--- config.mk ---
export PLATFORM = asap7
export DESIGN_NAME = score_display_engine
export DESIGN_NICKNAME = d
export VERILOG_FILES = /design/src/rtl/score_display_pkg.sv /design/src/rtl/numbers_rom.sv /design/src/rtl/score_display_bcd_seq_converter.sv /design/src/rtl/score_display_engine.sv
export SDC_FILE = /design/constraint.sdc
export NUM_CORES = 1
export LEC_CHECK = 0
export ABC_AREA = 1
export BUFFER_PORTS_ARGS = -buffer_cell BUFx2_ASAP7_75t_R
export CAP_MARGIN = 20
export CORE_AREA = 1 1 9.1 17.3
export CORNER = WC
export CTS_CLUSTER_SIZE = 30
export DETAILED_ROUTE_END_ITERATION = 6
export DIE_AREA = 0 0 10.1 18.3
export PLACE_DENSITY_LB_ADDON = 0.1
export SETUP_SLACK_MARGIN = 30.0
export SLEW_MARGIN = 40
export SYNTH_ARGS = -nofsm -noshare
export SYNTH_HDL_FRONTEND = slang
export SYNTH_SLANG_ARGS = --single-unit
--- constraint.sdc ---
# times in ps, capacitances in fF
create_clock -name clk -period 480 [get_ports clk]
set_input_delay 48 -clock clk [delete_from_list [all_inputs] [get_ports clk]]
set_output_delay 48 -clock clk [all_outputs]
set_load 0.5 [all_outputs]
--- src/rtl/score_display_pkg.sv ---
// Shared constants, converter state encoding and helpers for the score renderer.
package score_display_pkg;

  localparam int GLYPH_W  = 16;
  localparam int GLYPH_H  = 16;
  localparam int ROM_ROWS = 160;

  typedef enum logic [1:0] {
    IDLE    = 2'd0,
    CONVERT = 2'd1,
    DONE    = 2'd2
  } conv_state_t;

  // Largest value representable with the given number of decimal digits.
  function automatic int unsigned max_score(input int unsigned num_digits);
    int unsigned m;
    m = 1;
    for (int i = 0; i < num_digits; i++) m = m * 10;
    return m - 1;
  endfunction

endpackage

--- src/rtl/numbers_rom.sv ---
// Synchronous glyph ROM: ten 16x16 seven-segment digits stacked vertically.
module numbers_rom (
  input  logic       clk,
  input  logic [7:0] row,
  input  logic [3:0] col,
  output logic       color_data
);

  function automatic logic glyph_pixel(input logic [7:0] r_addr, input logic [3:0] c);
    logic [6:0] seg;
    logic [3:0] r;
    logic h_top, h_mid, h_bot, h_cols, v_up, v_lo, left, right;
    r = r_addr[3:0];
    case (r_addr[7:4])
      4'd0: seg = 7'b1111110;
      4'd1: seg = 7'b0110000;
      4'd2: seg = 7'b1101101;
      4'd3: seg = 7'b1111001;
      4'd4: seg = 7'b0110011;
      4'd5: seg = 7'b1011011;
      4'd6: seg = 7'b1011111;
      4'd7: seg = 7'b1110000;
      4'd8: seg = 7'b1111111;
      4'd9: seg = 7'b1111011;
      default: seg = 7'b0000000;
    endcase
    h_top  = (r >= 4'd1)  && (r <= 4'd2);
    h_mid  = (r >= 4'd7)  && (r <= 4'd8);
    h_bot  = (r >= 4'd13) && (r <= 4'd14);
    h_cols = (c >= 4'd3)  && (c <= 4'd12);
    v_up   = (r >= 4'd1)  && (r <= 4'd8);
    v_lo   = (r >= 4'd7)  && (r <= 4'd14);
    left   = (c >= 4'd2)  && (c <= 4'd3);
    right  = (c >= 4'd12) && (c <= 4'd13);
    return (seg[6] && h_top && h_cols) || (seg[5] && right && v_up) ||
           (seg[4] && right && v_lo)   || (seg[3] && h_bot && h_cols) ||
           (seg[2] && left && v_lo)    || (seg[1] && left && v_up) ||
           (seg[0] && h_mid && h_cols);
  endfunction

  // Registered read: data for an address appears one cycle later.
  always_ff @(posedge clk) begin
    color_data <= glyph_pixel(row, col);
  end

endmodule

--- src/rtl/score_display_bcd_seq_converter.sv ---
// Sequential double-dabble binary to BCD converter with saturation.
module bcd_seq_converter
  import score_display_pkg::*;
#(
  parameter int SCORE_W    = 8,
  parameter int NUM_DIGITS = 3
) (
  input  logic                    clk,
  input  logic                    reset,
  input  logic                    start,
  input  logic [SCORE_W-1:0]      bin,
  output logic                    idle,
  output logic                    done,
  output logic [4*NUM_DIGITS-1:0] bcd
);

  localparam int          BCD_W = 4 * NUM_DIGITS;
  localparam int          SR_W  = SCORE_W + BCD_W;
  localparam int          CNT_W = $clog2(SCORE_W + 1);
  localparam int unsigned MAX   = max_score(NUM_DIGITS);

  conv_state_t      state, state_nxt;
  logic [SR_W-1:0]  sr, adj, sr_step;
  logic [CNT_W-1:0] cnt;
  logic             sat;
  logic             load;

  assign load = start && ((state == IDLE) || (state == DONE));

  // State register; reset abandons any conversion in progress.
  always_ff @(posedge clk or negedge reset) begin
    if (!reset) state <= IDLE;
    else        state <= state_nxt;
  end

  // Next-state: SCORE_W shift steps, one DONE cycle, then restart or idle.
  always_comb begin
    state_nxt = state;
    case (state)
      IDLE:    if (start) state_nxt = CONVERT;
      CONVERT: if (cnt == CNT_W'(SCORE_W - 1)) state_nxt = DONE;
      DONE:    state_nxt = start ? CONVERT : IDLE;
      default: state_nxt = IDLE;
    endcase
  end

  // One double-dabble step: add 3 to BCD nibbles >= 5, then shift left.
  always_comb begin
    adj = sr;
    for (int i = 0; i < NUM_DIGITS; i++) begin
      if (adj[SCORE_W+4*i +: 4] >= 4'd5)
        adj[SCORE_W+4*i +: 4] = adj[SCORE_W+4*i +: 4] + 4'd3;
    end
    sr_step = {adj[SR_W-2:0], 1'b0};
  end

  // Shift register, step counter and out-of-range flag.
  always_ff @(posedge clk or negedge reset) begin
    if (!reset) begin
      sr  <= '0;
      cnt <= '0;
      sat <= 1'b0;
    end else if (load) begin
      sr  <= {{BCD_W{1'b0}}, bin};
      cnt <= '0;
      sat <= ({{(32-SCORE_W){1'b0}}, bin} > MAX);
    end else if (state == CONVERT) begin
      sr  <= sr_step;
      cnt <= cnt + CNT_W'(1);
    end
  end

  assign idle = (state == IDLE);
  assign done = (state == DONE);
  assign bcd  = sat ? {NUM_DIGITS{4'd9}} : sr[SR_W-1 -: BCD_W];

endmodule

--- src/rtl/score_display_engine.sv ---
// Score overlay: converts, stages and frame-commits digits, then renders pixels.
module score_display_engine
  import score_display_pkg::*;
#(
  parameter int NUM_DIGITS   = 3,
  parameter int SCORE_W      = 8,
  parameter int X0           = 500,
  parameter int Y0           = 96,
  parameter int BLANK_LZ     = 1,
  parameter int BLINK_FRAMES = 32
) (
  input  logic               clk,
  input  logic               reset,
  input  logic               playing_reg,
  input  logic               score_valid,
  input  logic [SCORE_W-1:0] score,
  input  logic               frame_tick,
  input  logic [9:0]         x,
  input  logic [9:0]         y,
  output logic               score_on,
  output logic               busy
);

  localparam int BCD_W   = 4 * NUM_DIGITS;
  localparam int BOX_W   = GLYPH_W * NUM_DIGITS;
  localparam int BLINK_W = ($clog2(BLINK_FRAMES + 1) > 3) ? $clog2(BLINK_FRAMES + 1) : 3;

  logic               conv_idle, conv_done, conv_start;
  logic [SCORE_W-1:0] conv_bin;
  logic [BCD_W-1:0]   conv_bcd;
  logic               pending;
  logic [SCORE_W-1:0] pending_val;
  logic [BCD_W-1:0]   staged, shown;
  logic [BLINK_W-1:0] blink;

  assign conv_start = (conv_idle && (score_valid || pending)) || (conv_done && pending);
  assign conv_bin   = (conv_idle && score_valid) ? score : pending_val;
  assign busy       = !conv_idle || pending;

  bcd_seq_converter #(.SCORE_W(SCORE_W), .NUM_DIGITS(NUM_DIGITS)) u_conv (
    .clk   (clk),
    .reset (reset),
    .start (conv_start),
    .bin   (conv_bin),
    .idle  (conv_idle),
    .done  (conv_done),
    .bcd   (conv_bcd)
  );

  // One-deep pending slot for strobes that arrive while the converter is busy.
  always_ff @(posedge clk or negedge reset) begin
    if (!reset) begin
      pending     <= 1'b0;
      pending_val <= '0;
    end else if (score_valid && !conv_idle) begin
      pending     <= 1'b1;
      pending_val <= score;
    end else if (conv_start) begin
      pending     <= 1'b0;
    end
  end

  // Staged digits take the converter result during its DONE cycle.
  always_ff @(posedge clk or negedge reset) begin
    if (!reset)         staged <= '0;
    else if (conv_done) staged <= conv_bcd;
  end

  // Frame commit of displayed digits and blink countdown.
  always_ff @(posedge clk or negedge reset) begin
    if (!reset) begin
      shown <= '0;
      blink <= '0;
    end else if (frame_tick) begin
      shown <= staged;
      if ((staged != shown) && (BLINK_FRAMES > 0)) blink <= BLINK_W'(BLINK_FRAMES);
      else if (blink != '0)                        blink <= blink - BLINK_W'(1);
    end
  end

  logic [10:0] dx;
  logic [3:0]  dy_low;
  logic        inbox;
  logic [3:0]  digit_val;
  logic        lz_hit, zero_run, blank;

  assign dx     = {1'b0, x} - 11'(X0);
  assign dy_low = 4'({1'b0, y} - 11'(Y0));
  assign inbox  = ({1'b0, x} >= 11'(X0)) && ({1'b0, x} < 11'(X0 + BOX_W)) &&
                  ({1'b0, y} >= 11'(Y0)) && ({1'b0, y} < 11'(Y0 + GLYPH_H));

  // Pick the digit under the pixel and decide leading-zero and blink blanking.
  always_comb begin
    digit_val = 4'd0;
    lz_hit    = 1'b0;
    zero_run  = 1'b1;
    for (int k = 0; k < NUM_DIGITS; k++) begin
      zero_run = zero_run && (shown[BCD_W-1-4*k -: 4] == 4'd0);
      if (dx[10:4] == 7'(k)) begin
        digit_val = playing_reg ? shown[BCD_W-1-4*k -: 4] : 4'd0;
        lz_hit    = zero_run && (k != NUM_DIGITS - 1);
      end
    end
    blank = playing_reg && (((blink != '0) && blink[2]) || ((BLANK_LZ != 0) && lz_hit));
  end

  logic       inbox_s1, blank_s1, inbox_s2, blank_s2, color_data;
  logic [7:0] row_s1;
  logic [3:0] col_s1;

  // Stage 1: ROM address plus box and blank flags.
  always_ff @(posedge clk or negedge reset) begin
    if (!reset) begin
      inbox_s1 <= 1'b0;
      blank_s1 <= 1'b0;
      row_s1   <= '0;
      col_s1   <= '0;
    end else begin
      inbox_s1 <= inbox;
      blank_s1 <= blank;
      row_s1   <= {digit_val, dy_low};
      col_s1   <= dx[3:0];
    end
  end

  numbers_rom u_rom (
    .clk        (clk),
    .row        (row_s1),
    .col        (col_s1),
    .color_data (color_data)
  );

  // Stage 2: flags delayed to line up with the ROM output.
  always_ff @(posedge clk or negedge reset) begin
    if (!reset) begin
      inbox_s2 <= 1'b0;
      blank_s2 <= 1'b0;
    end else begin
      inbox_s2 <= inbox_s1;
      blank_s2 <= blank_s1;
    end
  end

  assign score_on = color_data && inbox_s2 && !blank_s2;

endmodule

==> results.yml, run 1 <==
status:
  status: "completed"
placement:
  gp_congestion: 0.515
  hpwlAfterDp_um: 838
  portBuffers: 34
worst_setup_path:
  cp_top_family: "flip-flops"
  r2r_cells: 7
  cp-end-kind: "flip-flop"
  crit_path_frequent_cell: "NOR2x2"
  worstSetupStartpointType: "flip-flop"
  slowest_stage: "DFFASRHQNx1"
  path_max_fanout: 16
  critPathBufInv: 2
  path_cells: "INVx3, NOR2x2, NOR2x2, AND2x4, INVx4, OAI21x1, OAI22x1"
  worstSetupPathType: "flip-flop to flip-flop"
  r2r_end: "u_conv.sr[1]$_DFFE_PN0P_"
  cp.required_ps: 543
  reg2reg_slack_ps: 54
  reg2reg_from: "u_conv.state[0]$_DFFE_PN0P_"
  critPathArrivalTime_ps: 489
  slowest_delay_ps: 131
synthesis:
  synth_top_cell_by_area: "DFFASRHQNx1"
  netlist_instances: 491
  synth-seq-area-share_pct: 44.4
  synth_area_leaders: "DFFASRHQNx1 44%, NOR2x1 7.8%, OAI21x1 5.2%"
  synth_comb_area_leader: "simple AND/OR/NAND/NOR gates"
  yosysUniqueCellTypes: 39
  yosys_warnings: 1
  ys.flop_type: "DFFASRHQNx1"
  yosys.area_share.simple_pct: 22.8
  synth.top_cell.area_share_pct: 44.0
  synth_xor_area_share_pct: 5.06
  synth_most_common_cell: "DFFASRHQNx1"
  synth_commonest_cells: "81 x DFFASRHQNx1, 78 x INVx1, 62 x NOR2x1"
  syn_area_um2: 69.7
  syn_area_per_cell_um2: 0.142
  synth_compound_area_share_pct: 20.0
  async_flop_share_pct: 98.8
  synthAdderAreaFrac_pct: 0
  yosys_register_bits: 82
global_routing:
  grt_pass1_wl_mm: 1.88
  grt_util_m4_pct: 1.73
  gr-usage-m2_pct: 17.4
  grtUsagem3_pct: 15.8
  grt_max_degree: 27
  busiest_layer: "M2"
  overflow: 0
  grt_usage_pct: 7.79
  grt_pass1_vias: 4342
route:
  drtIter0Drc: 37
  drcViolationCount: 0
  firstDrtPassIters: 3
  via_count: 4500
  ant_nets: 0
  wire_per_inst_um: 1.42
  wl_mm: 1.10
  vias_per_cell: 5.82
timing:
  rsz0062_at_grt: "false"
  hold_violations: 0
  fin_skew_ps: 6.27
  hold_slack_ps: 8.62
  fin_crit_ps: 426
  slew_viol_final: 0
  worst_pin_slew_ps: 166
  relSlewSlack_pct: 48.2
  setup_viol: 0
  fin_crit_sh_pct: 88.8
  clock.fmax_mhz: 2350
  tns_ps: 0
clock_tree:
  clock_sinks: 82
  clkLatencyLatePin_ps: 93
  cts_resized: 0
  cts_buffers: 9
  cts_tree: "built"
  cts.clk_slew.worst_paths_ps: 41
  cts_max_level: 3
  clk_path_buf_depth: 2
  cts-root-buf: "BUFx4"
pwr:
  pwr-share-comb_pct: 46.0
  seqPwrFrac_pct: 39.4
  p_sw_uw: 263
  internal_power_uw: 416
  ir_worst_vdd_v: 0.00250
  clkPwrFrac_pct: 14.6
  swShare_pct: 38.7
  p_per_area_nw_per_um2: 8160
  p_total_uw: 680
  p_leak_uw: 0.740
floorplan:
  initial_utilization_pct: 53.5
  rows: 60
  die_h_um: 18.3
  boundaryPins: 35
  fp.dieArea_um2: 185
  dieWidth_um: 10.1
  fp.coreArea_um2: 130
layout:
  nets: 681
  area_growth_pct: 19.4
  layout-drive-gt1-share_pct: 27.6
  diodes: 0
min_path:
  hp-start: "score[5]"
  min_to: "u_conv.sr[5]$_DFFE_PN0P_"
  whs_path_depth: 4
  holdCritPathClass: "input pin to flip-flop"
run:
  max-cap-violations: 0
==> metrics by stage <==
step / instances / worst slack (ps) / instance area (µm²) / utilization, %
floorplan: 571 / 105 / 73.2 / -
global placement: 714 / 58.0 / 78.1 / 59.9
detailed placement: 718 / 52.3 / 78.7 / 60.4
CTS: 770 / 48.6 / 83.1 / 63.7
global route: 773 / 35.3 / 83.3 / 63.9
finish: 773 / 53.6 / 83.3 / 63.9
==> layout by cell type, fill, tap and decap left out, types with 4 or more instances in the layout <==
cell type	Yosys	layout
NOR3x1	9	9
NAND3x1	8	8
BUFx2	10	76
AO21x1	36	36
NOR2x2	4	4
TIEHIx1	1	81
INVx1	78	78
OAI22x1	7	7
BUFx4	0	9
AOI21x1	14	14
OR3x1	7	7
XOR2x2	16	16
BUFx3	4	4
AND2x2	18	18
OA21x2	21	21
XNOR2x2	6	6
AND3x1	4	4
OAI21x1	31	31
DFFASRHQNx1	81	81
AO22x1	4	4
NAND2x1	36	36
AO32x1	6	6
NOR2x1	62	62
==> final cells by class <==
cell class                      count  area, µm²
Timing Repair Buffer               83       6.44
Clock buffer                       11       1.30
Sequential cell                    82       31.0
Fill cell                         757       47.1
Inverter                           82       3.69
Tap cell                          120       3.50
Clock inverter                      5      0.437
Multi-Input combinational cell    309       33.4
Tie cell                           81       3.54
==> registers in the layout, indices dropped and copies added (netlist names) <==
register	cells
u_conv.sr	20
shown	12
staged	12
pending_val	8
row_s1	8
blink	6
col_s1	4
u_conv.cnt	4
u_conv.state	2
blank_s1	1
blank_s2	1
inbox_s1	1
inbox_s2	1
pending	1
u_rom.color_data	1
==> how the worst max path moves through the flow <==
stage | start | to | slack, ps | cells past startpoint
floorplan | blink[0]$_DFFE_PN0P_ | blink[0]$_DFFE_PN0P_ | 105 | 6
global placement | u_conv.state[0]$_DFFE_PN0P_ | u_conv.sr[5]$_DFFE_PN0P_ | 58 | 7
detailed placement | u_conv.state[0]$_DFFE_PN0P_ | u_conv.sr[6]$_DFFE_PN0P_ | 52 | 7
CTS | u_conv.state[0]$_DFFE_PN0P_ | u_conv.sr[6]$_DFFE_PN0P_ | 49 | 7
global route | u_conv.state[0]$_DFFE_PN0P_ | u_conv.sr[1]$_DFFE_PN0P_ | 35 | 7
finish | u_conv.state[0]$_DFFE_PN0P_ | u_conv.sr[1]$_DFFE_PN0P_ | 54 | 7
==> worst reg2reg max path: stages, from the launching register on <==
cell	delay, ps
DFFASRHQNx1	131
INVx3	34
NOR2x2	37
NOR2x2	36
AND2x4	49
INVx4	45
OAI21x1	38
OAI22x1	27
==> cell families (layout without fill, tap and decap cells) <==
| kind of cell | count (synthesis) | count (layout) |
|---|---|---|
| AND/OR/NAND/NOR | 160 | 160 |
| other | 1 | 81 |
| flip-flops | 82 | 82 |
| XOR/XNOR | 22 | 22 |
| buffers and inverters | 99 | 181 |
| AO/OA/AOI/OAI | 127 | 127 |
==> layer usage <==
layer / routed length, µm / part of all wire (%)
M2: 416 / 38
M3: 577 / 53
M4: 54 / 4.9
M5: 47 / 4.3
M6: 0 / 0
M7: 0 / 0
==> power by group through the flow <==
stage               Combinational [µW]  Clock [µW]  Sequential (µW)
finish                             313        99.3              268
global route                       330         105              272
CTS                                312         100              269
detailed placement                 307           0              272
global placement                   302           0              272
floorplan                          299           0              262
==> timing repair <==
action	CTS	global route
endpoints found under the hold margin	34	2
endpoints found under the setup margin	0	2
setup buffers	0	1
hold buffers	36	2
(Power assumes the default switching activity.)
==> run 2: changes to the inputs <==
CORE_AREA = 1 1 10 19   (was 1 1 9.1 17.3)
DIE_AREA = 0 0 11 20   (was 0 0 10.1 18.3)
GPL_TIMING_DRIVEN = 0   (was not set)
==> results.yml, run 2 (synthesis gave the netlist of run 1 again) <==
run:
  max-cap-violations: 0
route:
  routed-wl-m3_um: 842
  wl_mm: 1.28
  ant_nets: 0
  vias_per_cell: 5.62
  wl_m2_um: 355
  via_count: 4436
  wire_per_inst_um: 1.62
  drcViolationCount: 0
  wl_m4_um: 42
  drtIter0Drc: 44
  firstDrtPassIters: 4
timing:
  clock.fmax_mhz: 2410
  setup_viol: 0
  worst_pin_slew_ps: 155
  fin_skew_ps: 6.18
  slew_viol_final: 0
  hold_violations: 0
  tns_ps: 0
  rsz0062_at_grt: "false"
  hold_slack_ps: 7.25
  fin_crit_sh_pct: 86.4
  relSlewSlack_pct: 51.5
  fin_crit_ps: 415
global_routing:
  grt_pass1_vias: 4588
  gr-usage-m2_pct: 11.9
  grtUsagem3_pct: 20.1
  grt_max_degree: 34
  grt_usage_pct: 7.61
  overflow: 0
  grt_util_m4_pct: 1.47
  busiest_layer: "M3"
  grt_pass1_wl_mm: 2.15
clock_tree:
  cts_max_level: 3
  clk_path_buf_depth: 2
  cts_buffers: 9
  cts-root-buf: "BUFx4"
  clkLatencyLatePin_ps: 93
  cts.clk_slew.worst_paths_ps: 38
  clock_sinks: 82
  cts_resized: 0
  cts_tree: "built"
layout:
  layout-drive-gt1-share_pct: 28.1
  diodes: 0
  largest_reg_flops: 20
  multiInputGateArea_um2: 33.4
  regArea_um2: 31.0
  num-fill-cells: 869
  top_regs: "u_conv.sr (20), shown (12), staged (12)"
  area_growth_pct: 21.7
  top_register: "u_conv.sr"
  nets: 686
  mostFrequentLayoutCells: "81 x DFFASRHQNx1, 81 x TIEHIx1, 78 x INVx1, 78 x BUFx2, 62 x NOR2x1"
worst_setup_path:
  cp-endpoint: "u_conv.sr[19]$_DFFE_PN0P_"
  worstSetupStartpointType: "flip-flop"
  reg2reg_from: "u_conv.state[1]$_DFFE_PN0P_"
  critPathArrivalTime_ps: 479
  cp.required_ps: 544
  path_cells: "INVx1, NOR2x1, INVx2, AND2x4, BUFx6f, AO32x1, BUFx3"
  path_max_fanout: 10
  r2r_end: "u_conv.sr[19]$_DFFE_PN0P_"
  worstSetupPathType: "flip-flop to flip-flop"
  cp-end-kind: "flip-flop"
  crit_start: "u_conv.state[1]$_DFFE_PN0P_"
  slowest_stage: "DFFASRHQNx1"
  r2r_cells: 7
  reg2reg_slack_ps: 65
  slowest_delay_ps: 110
pwr:
  p_per_area_nw_per_um2: 8500
  p_leak_uw: 0.771
  ir_worst_vdd_v: 0.00253
floorplan:
  initial_utilization_pct: 43.7
  die_h_um: 20
  dieWidth_um: 11
  boundaryPins: 35
  fp.dieArea_um2: 220
  rows: 66
  fp.coreArea_um2: 160
placement:
  gp_congestion: 0.542
  portBuffers: 33
  hpwlAfterDp_mm: 1.03
min_path:
  holdCritPathClass: "input pin to flip-flop"
status:
  status: "completed"
-- run 2: changes by cell type in the layout (fill, tap and decap cells not counted) --
cell	previous run	this run
BUFx16f	0	2
BUFx12	1	0
BUFx5	1	0
BUFx10	2	3
INVx6	1	0
BUFx8	1	2
INVx3	3	2
BUFx2	76	78
BUFx6f	0	3
INVx4	3	2
BUFx12f	0	1
-- run 2: worst min path at each step --
stage	startpoint	endpoint	cells past startpoint
floorplan	reset	blank_s1$_DFF_PN0_	0
global placement	y[0]	row_s1[0]$_DFF_PN0_	1
detailed placement	reset	row_s1[0]$_DFF_PN0_	1
CTS	y[3]	row_s1[3]$_DFF_PN0_	3
global route	frame_tick	blink[5]$_DFFE_PN0P_	3
finish	frame_tick	blink[5]$_DFFE_PN0P_	3
-- run 2: power breakdown --
| group | total [µW] | switching [µW] | internal (µW) |
|---|---|---|---|
| combinational | 345 | 170 | 174 |
| clock | 112 | 53.2 | 59.2 |
| sequential | 264 | 48.3 | 216 |
-- run 2: final cells by class --
type,instances,area share (%)
inverters,82,4.35
clock buffers,14,2.22
repair buffers,71,6.77
flip-flops and latches,82,36.5
well taps,132,4.54
plain buffers,17,1.92
multi-input cells,309,39.3
clock inverters,2,0.189
tie cells,81,4.17
-- run 2: metrics by stage --
| stage | cell area, µm² | std cells | setup slack, ps | total power [µW] | util, % |
|---|---|---|---|---|---|
| global placement | 79.5 | 736 | 73.5 | 604 | 49.8 |
| floorplan | 73.2 | 571 | 105 | 561 | - |
| finish | 84.9 | 790 | 65.2 | 722 | 53.1 |
| CTS | 84.8 | 789 | 65.0 | 727 | 53.1 |
| global route | 84.9 | 790 | 48.2 | 751 | 53.1 |
| detailed placement | 80.2 | 738 | 73.0 | 611 | 50.2 |
-- run 2: routing by layer --
metal,up-vias,share of wire [%]
M7,-,0
M6,0,0
M5,0,2.8
M4,23,3.3
M3,110,66
M2,2486,28
M1,1817,-
-- run 2: repair_timing --
item	CTS	global route
setup buffers	0	0
hold buffers	35	1
hold endpoints to repair	104	1
-- run 2: critical path: cells and delay by family (launching register included) --
kind	cells	cell delay (ps)
buffers and inverters	4	148
flip-flops	1	110
AND/OR/NAND/NOR	2	84
AO/OA/AOI/OAI	1	38
==> run 3: changes to the inputs <==
CORE_AREA = 1 1 12.3 15.3   (was 1 1 10 19)
DIE_AREA = 0 0 13.3 16.3   (was 0 0 11 20)
clock period = 385 ps   (was 480 ps; I/O delays follow)
==> results.yml, run 3 (synthesis gave the netlist of run 1 again) <==
route:
  firstDrtPassIters: 4
  via_count: 4670
  wl_m2_um: 415
  wire_per_inst_um: 1.50
  drtIter0Drc: 92
  routed-wl-m3_um: 710
  vias_per_cell: 5.74
  wl_mm: 1.22
  wl_m4_um: 48
  drcViolationCount: 0
  ant_nets: 0
worst_setup_path:
  cp.required_ps: 451
  path_cells: "BUFx3, AND3x4, NOR2x2, AND2x4, BUFx6f, AO32x1, BUFx3"
  worstSetupPathType: "flip-flop to flip-flop"
  crit_path_frequent_cell: "BUFx3"
  worstSetupStartpointType: "flip-flop"
  r2r_cells: 7
  r2r_end: "u_conv.sr[15]$_DFFE_PN0P_"
  slowest_delay_ps: 104
  crit_start: "u_conv.state[1]$_DFFE_PN0P_"
  critPathArrivalTime_ps: 431
  cp-end-kind: "flip-flop"
  reg2reg_slack_ps: 20
  slowest_stage: "DFFASRHQNx1"
  cp-endpoint: "u_conv.sr[15]$_DFFE_PN0P_"
  path_max_fanout: 6
  reg2reg_from: "u_conv.state[1]$_DFFE_PN0P_"
global_routing:
  overflow: 0
  grt_pass1_wl_mm: 1.98
  grt_pass1_vias: 4505
  grt_max_degree: 35
  grt_usage_pct: 7.10
pwr:
  p_leak_uw: 0.833
  p_per_area_nw_per_um2: 10400
  ir_worst_vdd_v: 0.00354
  p_total_uw: 916
clock_tree:
  cts_max_level: 3
  clock_sinks: 82
  clk_path_buf_depth: 2
  cts.clk_slew.worst_paths_ps: 37
  cts_buffers: 9
  cts-root-buf: "BUFx4"
  cts_tree: "built"
  clkLatencyLatePin_ps: 94
floorplan:
  rows: 52
  boundaryPins: 35
  die_h_um: 16.3
  fp.coreArea_um2: 158
  dieWidth_um: 13.3
  fp.dieArea_um2: 217
  initial_utilization_pct: 44.2
timing:
  setup_viol: 0
  rsz0062_at_grt: "true"
  clock.fmax_mhz: 2740
  fin_crit_ps: 365
  slew_viol_final: 0
  fin_crit_sh_pct: 94.8
  fin_skew_ps: 6.38
  tns_ps: 0
  worst_pin_slew_ps: 151
  hold_violations: 0
  hold_slack_ps: 7.15
  relSlewSlack_pct: 52.7
placement:
  portBuffers: 33
  hpwlAfterDp_um: 885
  gp_congestion: 0.503
  dpl-instance-area_um2: 79.4
status:
  status: "completed"
layout:
  top_regs: "u_conv.sr (20), shown (12), staged (12)"
  diodes: 0
  top_register: "u_conv.sr"
  multiInputGateArea_um2: 33.4
  mostFrequentLayoutCells: "122 x BUFx2, 81 x DFFASRHQNx1, 81 x TIEHIx1"
  fin_area_um2: 87.8
  regArea_um2: 31.0
  nets: 737
  final_common_cell: "BUFx2"
  layout-drive-gt1-share_pct: 33.6
  area_growth_pct: 25.9
  largest_reg_flops: 20
  num-fill-cells: 826
min_path:
  holdCritPathClass: "input pin to flip-flop"
run:
  max-cap-violations: 0
[run 3: changes by cell type in the layout (fill, tap and decap cells not counted), sizes merged]
cell	previous run	this run
INV	84	86
BUF	102	151
[run 3: power breakdown]
group / switching [µW] / internal [µW] / total [µW]
combinational: 227 / 253 / 480
sequential: 50.6 / 269 / 320
clock: 66.7 / 48.9 / 116
total: 344 / 571 / 916
[run 3: timing repair]
action	CTS	global route
pin swaps	6	12
endpoints found under the hold margin	109	7
setup endpoints to repair	37	36
resized for setup	6	4
gates cloned	2	0
hold buffers	44	6
setup buffers	28	7
[run 3: stage by stage]
step	setup slack [ps]	cells	utilization, %
after floorplan	15.1	571	-
after global placement	-13.5	708	49.9
after detailed placement	-16.2	710	50.4
after CTS	18.2	800	55.0
after global routing	9.20	813	55.7
final	19.9	813	55.7
[run 3: worst min-delay path by stage]
stage / from / to / slack (ps) / cells past startpoint
2_1_floorplan: reset / blank_s1$_DFF_PN0_ / 10 / 0
3_3_place_gp: y[0] / row_s1[0]$_DFF_PN0_ / 45 / 1
3_5_place_dp: reset / row_s1[0]$_DFF_PN0_ / 41 / 1
4_1_cts: score[1] / pending_val[1]$_DFFE_PN0P_ / 0.07 / 3
5_1_grt: y[9] / inbox_s1$_DFF_PN0_ / 0.3 / 4
6_report: y[9] / inbox_s1$_DFF_PN0_ / 7 / 4
[run 3: area by class of cell]
| type | count | area share [%] |
|---|---|---|
| well taps | 104 | 3.45 |
| clock buffers | 12 | 1.44 |
| inverters | 82 | 4.25 |
| repair buffers | 122 | 11.1 |
| clock inverters | 4 | 0.349 |
| flip-flops and latches | 82 | 35.3 |
| multi-input cells | 309 | 38.0 |
| plain buffers | 17 | 2.01 |
| tie cells | 81 | 4.03 |
[run 3: metal layers]
metal	GRT usage, %	vias to the layer above	part of all wire, %
M1	-	1919	-
M2	13.4	2614	34
M3	16.9	104	58
M4	1.33	33	3.9
M5	2.67	0	3.5
M6	0	0	0
M7	0	-	0
[run 3: critical path: cells and delay by family, from the launching register on]
kind	cells	cell delay, ps
flip-flops	1	104
AND/OR/NAND/NOR	3	98
buffers and inverters	3	97
AO/OA/AOI/OAI	1	37
